==> src/rtl/wrr_arbiter.sv <==
// Weighted round-robin arbiter with grant/ack handshake and burst lock.
// Grant is combinational from req and the registered owner/credit state.
module wrr_arbiter #(
   parameter int WIDTH    = 8,
   parameter int WEIGHT_W = 4,
   parameter int IDX_W    = $clog2(WIDTH)
) (
   input  logic                      clk,
   input  logic                      rst,
   input  logic [WIDTH-1:0]          req,
   input  logic [WIDTH*WEIGHT_W-1:0] weight,
   input  logic                      lock,
   input  logic                      ack,
   output logic [WIDTH-1:0]          grt,
   output logic [IDX_W-1:0]          grt_idx,
   output logic                      grt_valid
);

   logic [IDX_W-1:0]    r_own;
   logic [WEIGHT_W-1:0] r_cnt;
   logic                r_held;

   logic                w_valid;
   logic                w_sticky;
   logic                w_rot_found;
   logic [IDX_W-1:0]    w_rot_idx;
   logic [IDX_W-1:0]    w_idx;
   logic [WEIGHT_W-1:0] w_wfield;

   assign w_valid  = |req;
   assign w_sticky = r_held && req[r_own] && (lock || (r_cnt != '0));

   // Circular scan from r_own+1 through r_own; r_own has lowest priority.
   always_comb begin
      int unsigned pos;
      w_rot_found = 1'b0;
      w_rot_idx   = '0;
      pos         = 0;
      for (int unsigned k = 1; k <= WIDTH; k++) begin
         pos = (32'(r_own) + k) % WIDTH;
         if (!w_rot_found && req[pos]) begin
            w_rot_found = 1'b1;
            w_rot_idx   = IDX_W'(pos);
         end
      end
   end

   always_comb begin
      w_idx = '0;
      if (w_sticky)
         w_idx = r_own;
      else if (w_rot_found)
         w_idx = w_rot_idx;
   end

   assign w_wfield  = weight[32'(w_idx)*WEIGHT_W +: WEIGHT_W];
   assign grt_valid = w_valid;
   assign grt_idx   = w_idx;
   assign grt       = w_valid ? (WIDTH'(1) << w_idx) : '0;

   always_ff @(posedge clk or posedge rst) begin
      if (rst) begin
         r_own  <= IDX_W'(WIDTH-1);
         r_cnt  <= '0;
         r_held <= 1'b0;
      end else if (ack && w_valid) begin
         if (w_sticky) begin
            // Under lock the credit is frozen; otherwise spend one and
            // release the turn when the last one is used.
            if (!lock) begin
               r_cnt <= r_cnt - WEIGHT_W'(1);
               if (r_cnt == WEIGHT_W'(1))
                  r_held <= 1'b0;
            end
         end else begin
            r_own  <= w_idx;
            r_cnt  <= w_wfield;
            r_held <= 1'b1;
         end
      end
   end

endmodule

==> config.mk <==
export PLATFORM = ihp-sg13g2
export DESIGN_NAME = wrr_arbiter
export DESIGN_NICKNAME = d
export VERILOG_FILES = /design/src/rtl/wrr_arbiter.sv
export SDC_FILE = /design/constraint.sdc
export NUM_CORES = 1
export LEC_CHECK = 0
export BUFFER_PORTS_ARGS = -buffer_cell sg13g2_buf_2
export CORE_AREA = 18 18 99 161
export CTS_CLUSTER_SIZE = 6
export DETAILED_ROUTE_END_ITERATION = 12
export DIE_AREA = 0 0 117 179
export GPL_ROUTABILITY_DRIVEN = 0
export PLACE_DENSITY = 0.58
export SYNTH_ARGS = -nofsm -noshare
export SYNTH_HDL_FRONTEND = slang
export SYNTH_SLANG_ARGS = --single-unit
export TNS_END_PERCENT = 50
==> constraint.sdc <==
create_clock -name clk -period 2.2 [get_ports clk]
set_input_delay 0.44 -clock clk [delete_from_list [all_inputs] [get_ports clk]]
set_output_delay 0.44 -clock clk [all_outputs]
set_load 0.01 [all_outputs]
==> results of run 1 <==
[cell usage after synthesis (all sizes together)]
cell type / number / share of area, %
mux2: 36 / 20
inv: 29 / 4.8
nor2: 24 / 5.3
o21ai: 22 / 6.0
buf: 21 / 8.2
nor3: 15 / 4.1
nand2: 12 / 2.6
mux4: 11 / 13
a21o: 10 / 3.8
nand2b: 10 / 2.7
a21oi: 9 / 2.5
a221oi: 9 / 3.9
dfrbpq: 8 / 12
nor2b: 8 / 2.2
nand3: 6 / 1.6
and2: 5 / 1.4
nor4: 4 / 1.6
or2: 3 / 0.82
a22oi: 2 / 0.66
xor2: 2 / 0.88
and3: 1 / 0.38
nand3b: 1 / 0.38
nand4: 1 / 0.33
or3: 1 / 0.38
or4: 1 / 0.44
xnor2: 1 / 0.44
[final timing paths]
kind | slack, ns | startpoint | endpoint
worst min register to register | 0.31 | r_held | r_held
min in group asynchronous | 0.72 | rst | r_own[0]
worst max register to register | 0 | r_own[2] | r_cnt[0]
max in group asynchronous | 1.46 | rst | r_own[1]
worst min-delay path | 0.31 | r_held | r_held
worst max-delay path | -0.12 | req[3] | grt[5]
[metrics by stage]
step,setup slack [ns],hold WS [ns]
after CTS,-0.0950,0.315
after global routing,-0.224,0.328
after global placement,-0.121,0.305
final,-0.120,0.313
after detailed placement,-0.158,0.309
after floorplan,-0.0125,0.287
[logic make-up (layout without fill, tap and decap cells)]
| group | after synthesis | in the layout |
|---|---|---|
| AND/OR/NAND/NOR | 92 | 92 |
| AO/OA/AOI/OAI | 52 | 52 |
| buffers and inverters | 50 | 177 |
| multiplexers | 47 | 47 |
| flip-flops | 8 | 8 |
| XOR/XNOR | 3 | 3 |
[area by class of cell]
cell class | instances | area (sq um)
flip-flops and latches | 8 | 396
clock buffers | 3 | 70.8
repair buffers | 145 | 1520
fillers | 762 | 6550
inverters | 29 | 165
multi-input cells | 194 | 2580
[repair_timing]
item                                    in CTS  in global routing
endpoints found under the setup margin      13                 15
resized for setup                           30                 14
setup buffers                               13                  4
pin swaps                                   12                 15
[registers in the layout (all words and copies together), names as in the netlist]
register,count
r_own,3
r_held,1
r_cnt,4
[worst register-to-register path, stage delays in order, from the launching register on]
cell	delay (ns)
dfrbpq_1	0.23
buf_8	0.12
mux2_2	0.19
mux2_1	0.16
a21o_1	0.15
nor4_2	0.17
a221oi_1	0.14
or2_1	0.14
nand3_1	0.08
buf_2	0.13
buf_8	0.09
buf_16	0.07
mux4_1	0.21
or2_1	0.10
a21o_1	0.11
[layer usage]
| layer | GRT usage, % | share of wire, % | vias up |
|---|---|---|---|
| Metal1 | - | - | 1167 |
| Metal2 | 17.9 | 60 | 942 |
| Metal3 | 6.37 | 32 | 94 |
| Metal4 | 0.466 | 7.9 | 0 |
| Metal5 | 0 | 0 | - |
==> metrics.yaml, run 1 <==
outcome:
  status: "finished, violations left"
  violations: "setup timing"
grt:
  grt_overflow: 0
  grt_pass1_vias: 2088
  grt_pass1_wl_um: 13600
  antenna_found_initial: 0
  grt_max_degree: 9
  grt_use_total_pct: 5.73
clocking:
  hold_buffers: 0
  insertion_delay_ns: 0.12
  clk_pin_slew_ns: 0.02
  cts_buffers: 3
  cts_root_buf: "buf_8"
  cts.sinks: 8
  cts.htree.levels: 1
  cts_tree: "built"
  clk_path_buf_depth: 2
die:
  fp.dieH_um: 179
  core_sq_um: 11300
  start_util_pct: 29.3
  dieArea_sq_um: 20900
  n_tap_cell: 0
  rows: 37
  ios: 56
  dieWidth_um: 117
final_layout:
  layout_common_cells: "buf_1, buf_2, mux2_1, inv_1"
  fin_util_pct: 41.9
  instances_no_fill: 379
  layout-drive-gt1-share_pct: 27.4
  nets: 425
  final_common_cell: "buf_1"
  area_growth_pct: 43.0
  fin_area_sq_um: 4730
  antenna-diode-count: 0
critical_path:
  timing_worst_setup_path_type: "in2out"
  worstPathArrival_ns: 1.88
  cp_max_fo: 8
  cp-start-kind: "primary input"
  worstPathRequired_ns: 1.76
  critical_path.max_stage_delay_ns: 0.20
  timing.critical_path.buf_inv: 4
  reg2regPathDepth: 14
  crit_family: "compound AO/OA/AOI/OAI gates"
  cp_slowest_cell: "a21o_2"
  critPathCaptureType: "output pin"
  crit_path_cell_trace: "buf_4 -> mux2_1 -> mux2_1 -> a21o_1 -> nor4_2 -> a221oi_1 -> buf_1 -> a21o_2 -> buf_1 -> nor2_1 -> buf_2"
  critical_path_depth: 11
timing:
  slew_violations: 0
  max_freq_mhz: 431
  worst_pin_slew_ns: 0.235
  finalHoldViolCount: 0
  timing.setup.tns_ns: -0.769
  skew_ns: 0.000971
  grt_setup_unrepaired: "true"
  drv_fanout: 0
  setup_viol: 11
  timing.final.crit_share_pct: 105
  setup_ws_ns: -0.120
  relSlewSlack_pct: 90.6
  min_period_ns: 2.32
route:
  route.detailed.drc: 0
  via_per_inst: 5.81
  wl_metal3_um: 2800
  wl_metal4_um: 702
  wl_metal2_um: 5360
  wl_per_cell_um: 23.4
  ant_nets: 0
  drt_pass1_iterations: 4
  detail_route.iter0.violations: 155
  vias: 2203
  totalWireLength_um: 8860
synthesis:
  syn_inst: 252
  synth_xor_area_share_pct: 1.32
  synth_comb_area_leader: "multiplexers"
  ys_ff_latch: 8
  synth-compound-area-share_pct: 16.9
  synth_mux_area_share_pct: 32.5
  synth_cell_type_count: 33
  avgSynthCellArea_sq_um: 13.1
  syn-cell-area_sq_um: 3310
  yosysSeqAreaShare_pct: 11.8
  synth-simple-area-share_pct: 24.4
  yosys_warnings: 1
  syn_nets: 296
placement:
  port_buffers: 55
  post-dp-hpwl_um: 7370
  dp.cells: 359
  placed_area_sq_um: 4210
worst_hold_path:
  min_path_type: "reg2reg"
  worstHoldPathCells: 2
flow_run:
  cap_viol_max_count: 0
Power of run 1 is left out: the tool's default activity adds up to more than one toggle a clock period on the data nets, which glitch-free logic cannot reach.
==> run 2: changes to the inputs <==
--- a/config.mk
+++ b/config.mk
@@ -12,6 +12,7 @@
 export DIE_AREA = 0 0 117 179
 export GPL_ROUTABILITY_DRIVEN = 0
 export PLACE_DENSITY = 0.58
+export SKIP_LAST_GASP = 1
 export SYNTH_ARGS = -nofsm -noshare
 export SYNTH_HDL_FRONTEND = slang
 export SYNTH_SLANG_ARGS = --single-unit
==> metrics.yaml, run 2 (synthesis results as in run 1) <==
die:
  start_util_pct: 29.3
  core_sq_um: 11300
  rows: 37
  ios: 56
  n_tap_cell: 0
  dieArea_sq_um: 20900
  dieWidth_um: 117
  fp.dieH_um: 179
critical_path:
  cp-start-kind: "primary input"
  cp_max_fo: 8
  reg2regPathDepth: 14
  worstPathArrival_ns: 1.88
  reg2reg_setup_slack_ns: 0
  worstPathRequired_ns: 1.76
  critPathCaptureType: "output pin"
  r2r-end: "r_cnt[0]"
  timing_worst_setup_path_type: "in2out"
  worstReg2RegStart: "r_own[2]"
clocking:
  cts.sinks: 8
  hold_buffers: 0
  clk_pin_slew_ns: 0.02
  cts_tree: "built"
  cts_root_buf: "buf_8"
  cts_buffers: 3
  insertion_delay_ns: 0.12
  clk_path_buf_depth: 2
  cts.htree.levels: 1
final_layout:
  instances_no_fill: 380
  seqCellArea_sq_um: 396
  antenna-diode-count: 0
  layout-drive-gt1-share_pct: 28.2
  area_growth_pct: 42.5
  multi_input_area_sq_um: 2590
  largest_register_ffs: 4
  largest_registers: "r_cnt x4, r_own x3, r_held x1"
  layout_common_cells: "buf_1, buf_2, mux2_1, inv_1, o21ai_1"
  num-fill-cells: 767
  regMostFlops: "r_cnt"
  fin_area_sq_um: 4710
  nets: 426
  final_common_cell: "buf_1"
route:
  drt_pass1_iterations: 4
  wl_metal2_um: 5450
  wl_per_cell_um: 23.4
  wl_metal4_um: 632
  detail_route.iter0.violations: 181
  via_per_inst: 5.75
  totalWireLength_um: 8880
  route.detailed.drc: 0
  wl_metal3_um: 2800
  vias: 2186
  ant_nets: 0
placement:
  placed_area_sq_um: 4210
  post-dp-hpwl_um: 7370
  preCtsSetupSlack_ns: -0.158
  port_buffers: 55
  dp.cells: 359
timing:
  relSlewSlack_pct: 90.7
  min_period_ns: 2.32
  skew_ns: 0.000983
  setup_viol: 11
  max_freq_mhz: 431
  drv_fanout: 0
  timing.final.crit_share_pct: 105
  worst_pin_slew_ns: 0.232
  grt_setup_unrepaired: "true"
  finalHoldViolCount: 0
  slew_violations: 0
  setup_ws_ns: -0.118
grt:
  metal3_usage_pct: 6.35
  grt_use_total_pct: 5.72
  grt_pass1_wl_um: 13600
  grt_overflow: 0
  antenna_found_initial: 0
  top_usage_layer: "Metal2"
  grtUsagemetal4_pct: 0.466
  grt_max_degree: 9
  grt_pass1_vias: 2084
  grtUsagemetal2_pct: 17.9
worst_hold_path:
  worstHoldPathCells: 2
  min_path_type: "reg2reg"
  min_to: "r_held"
  hp-start: "r_held"
outcome:
  status: "finished, violations left"
  violations: "setup timing"
flow_run:
  cap_viol_max_count: 0
run 2: changes by cell type in the layout (fill, tap and decap cells not counted):
cell	delta
buf_16	-1
buf_2	+2
inv_1	+1
inv_2	-1
nand2b_1	-1
nand2b_2	+1
nor2_1	-2
nor2_2	+2
run 2: worst max-delay path, stage by stage:
cell and delay (ns):
buf_4 0.07, mux2_1 0.15, mux2_1 0.17, a21o_1 0.15
nor4_2 0.17, a221oi_1 0.13, buf_1 0.10, a21o_2 0.19
buf_1 0.13, nor2_1 0.07, buf_2 0.10
run 2: per-layer routing:
layer   vias up  part of all wire (%)
Metal3       86                    31
Metal4        0                   7.1
Metal2      932                    61
Metal5        -                     0
Metal1     1168                     -
run 2: worst max path at each step:
| stage | from | to | slack (ns) |
|---|---|---|---|
| 3_3_place_gp | req[4] | grt[0] | -0.12 |
| 4_1_cts | req[4] | grt[4] | -0.1 |
| 3_5_place_dp | req[4] | grt[1] | -0.16 |
| 5_1_grt | r_own[2] | grt[3] | -0.23 |
| 6_report | req[3] | grt[3] | -0.12 |
| 2_1_floorplan | req[6] | grt[6] | -0.01 |
run 2: stage by stage:
| step | utilization [%] | setup TNS [ns] | hold slack [ns] |
|---|---|---|---|
| 2_1_floorplan | - | -0.0555 | 0.287 |
| 3_3_place_gp | 37.3 | -1.27 | 0.305 |
| 6_report | 41.8 | -0.896 | 0.313 |
| 4_1_cts | 40.6 | -0.635 | 0.315 |
| 5_1_grt | 41.8 | -2.28 | 0.328 |
| 3_5_place_dp | 37.3 | -1.59 | 0.309 |
run 2: what timing repair did:
item                       CTS  global route
gates resized for setup     28            16
setup endpoints to repair   13            15
cloned                       0             0
pin swaps                   11            13
setup buffers               13             5
run 2: area by class of cell:
type | count | area share (%)
clock buffer | 3 | 1.50
inverter | 29 | 3.46
multi-input combinational | 194 | 55.0
sequential | 8 | 8.39
timing repair buffer | 146 | 31.6
Power of run 2 is left out for the same reason.
==> run 3: changes to the inputs <==
--- a/config.mk
+++ b/config.mk
@@ -5,13 +5,14 @@
 export SDC_FILE = /design/constraint.sdc
 export NUM_CORES = 1
 export LEC_CHECK = 0
+export ABC_AREA = 1
 export BUFFER_PORTS_ARGS = -buffer_cell sg13g2_buf_2
-export CORE_AREA = 18 18 99 161
+export CORE_AREA = 18 18 91 148
 export CTS_CLUSTER_SIZE = 6
 export DETAILED_ROUTE_END_ITERATION = 12
-export DIE_AREA = 0 0 117 179
+export DIE_AREA = 0 0 109 166
 export GPL_ROUTABILITY_DRIVEN = 0
-export PLACE_DENSITY = 0.58
+export PLACE_DENSITY = 0.59
 export SKIP_LAST_GASP = 1
 export SYNTH_ARGS = -nofsm -noshare
 export SYNTH_HDL_FRONTEND = slang
==> metrics.yaml, run 3 <==
route:
  totalWireLength_um: 8650
  via_per_inst: 5.10
  wl_per_cell_um: 19.2
  route.detailed.drc: 0
  ant_nets: 0
  drt_pass1_iterations: 4
  vias: 2294
  detail_route.iter0.violations: 157
synthesis:
  synthFlopType: "dfrbpq_1"
  yosysMostFrequentCell: "nand2_1"
  synth_cell_type_count: 27
  yosysSeqAreaShare_pct: 14.5
  syn_nets: 319
  avgSynthCellArea_sq_um: 9.84
  ys_ff_latch: 8
  syn_inst: 275
  synthTopCellsByCount: "nand2_1, nand3_1, nor2_1, inv_1, a21oi_1"
  synth_top_cell_by_area: "nand2_1"
  yosys_warnings: 1
  syn-cell-area_sq_um: 2710
  synthTopCellsByArea: "nand2_1, dfrbpq_1, nand3_1"
  netlist.area_leader.share_pct: 22.3
clocking:
  clk_path_buf_depth: 2
  cts_buffers: 3
  cts_tree: "built"
  clk_pin_slew_ns: 0.04
  cts.sinks: 8
  cts.htree.levels: 1
  cts_root_buf: "buf_4"
  insertion_delay_ns: 0.16
timing:
  relSlewSlack_pct: 90.6
  min_period_ns: 2.35
  drv_fanout: 0
  finalHoldViolCount: 0
  timing.final.crit_share_pct: 107
  grt_setup_unrepaired: "true"
  setup_ws_ns: -0.145
  worst_pin_slew_ns: 0.237
  setup_viol: 13
  slew_violations: 0
  max_freq_mhz: 426
  skew_ns: 0.00216
placement:
  preCtsSetupSlack_ns: -0.113
  port_buffers: 55
  post-dp-hpwl_um: 6870
  placed_area_sq_um: 3610
grt:
  grt_overflow: 0
  top_usage_layer: "Metal2"
  grtUsagemetal2_pct: 19.4
  grtUsagemetal4_pct: 0.710
  metal3_usage_pct: 7.30
  grt_pass1_wl_um: 13100
  grt_max_degree: 9
  antenna_found_initial: 0
  grt_pass1_vias: 2122
  grt_use_total_pct: 6.41
die:
  ios: 56
  core_sq_um: 9320
  dieWidth_um: 109
  fp.dieH_um: 166
  n_tap_cell: 0
  rows: 34
  dieArea_sq_um: 18100
  start_util_pct: 29.0
flow_run:
  cap_viol_max_count: 0
final_layout:
  final_common_cell: "buf_1"
  antenna-diode-count: 0
  regMostFlops: "r_cnt"
  largest_registers: "r_cnt x4, r_own x3, r_held x1"
  layout_common_cells: "buf_1, buf_2, nand2_1, nand3_1, nand2_2"
  seqCellArea_sq_um: 396
  area_growth_pct: 62.0
  layout-drive-gt1-share_pct: 33.3
  fin_area_sq_um: 4380
  largest_register_ffs: 4
  num-fill-cells: 632
  fin_util_pct: 47.1
  multi_input_area_sq_um: 2130
  nets: 496
critical_path:
  worstPathRequired_ns: 1.76
  critPathCaptureType: "output pin"
  worstPathArrival_ns: 1.91
  timing_worst_setup_path_type: "reg2out"
  cp_max_fo: 6
  cp-start-kind: "flop"
worst_hold_path:
  min_path_type: "reg2reg"
outcome:
  violations: "setup timing"
  status: "finished, violations left"
[run 3: kinds of logic (layout without fill, tap and decap cells)]
family                    Yosys count  after routing  synth area share [%]
AOI/OAI and AO/OA                  23             23                  8.18
xor gates and xnor gates            6              6                  3.22
buffers and inverters              40            215                  13.0
DFF                                 8              8                  14.5
and+or+nand+nor                   198            198                  61.1
[run 3: path summary, 6_finish.rpt]
path / from / to / slack, ns / cells after the start
max: r_own[0] / grt[6] / -0.15 / 19
min: r_cnt[2] / r_cnt[2] / 0.30 / 2
max reg2reg: r_own[0] / r_cnt[1] / -0.01 / 22
min reg2reg: r_cnt[2] / r_cnt[2] / 0.30 / 2
max in group asynchronous: rst / r_own[2] / 1.50 / 2
min in group asynchronous: rst / r_own[0] / 0.68 / 2
[run 3: what timing repair did]
action / CTS / global route
pin swaps: 32 / 27
setup buffers: 45 / 12
hold buffers: 0 / 0
resized for setup: 38 / 43
hold endpoints to repair: 0 / 0
endpoints found under the setup margin: 14 / 20
gates cloned: 0 / 0
[run 3: critical path, stage by stage, from the launching register on]
cell	delay, ns
dfrbpq_2	0.24
xnor2_1	0.11
buf_4	0.13
nand2_2	0.05
nand3_1	0.08
nand2_2	0.08
nor2_2	0.07
nand3_1	0.12
nor3_2	0.11
buf_2	0.11
nand2_2	0.05
nand2_1	0.05
nand2_2	0.06
nand2_2	0.05
nand2_2	0.05
nand2_2	0.08
nand2_2	0.07
buf_1	0.09
nor2_2	0.05
buf_2	0.08
[run 3: metal layers]
layer	part of all wire, %	wire (um)
Metal5	0	0
Metal4	7.7	662
Metal3	34	2900
Metal2	59	5080
[run 3: metrics by stage]
stage / TNS [ns] / hold WS, ns / instances
final: -1.23 / 0.300 / 450
after global routing: -3.63 / 0.331 / 450
after CTS: -0.742 / 0.297 / 446
after detailed placement: -1.30 / 0.285 / 399
after global placement: -1.71 / 0.292 / 399
after floorplan: 0 / 0.271 / 275
[run 3: cell type report]
| cell class | count | area share (%) |
|---|---|---|
| Clock buffer | 3 | 0.993 |
| Inverter | 31 | 4.10 |
| Multi-Input combinational cell | 227 | 48.6 |
| Sequential cell | 8 | 9.02 |
| Timing Repair Buffer | 181 | 37.3 |
Power of run 3 is left out for the same reason.
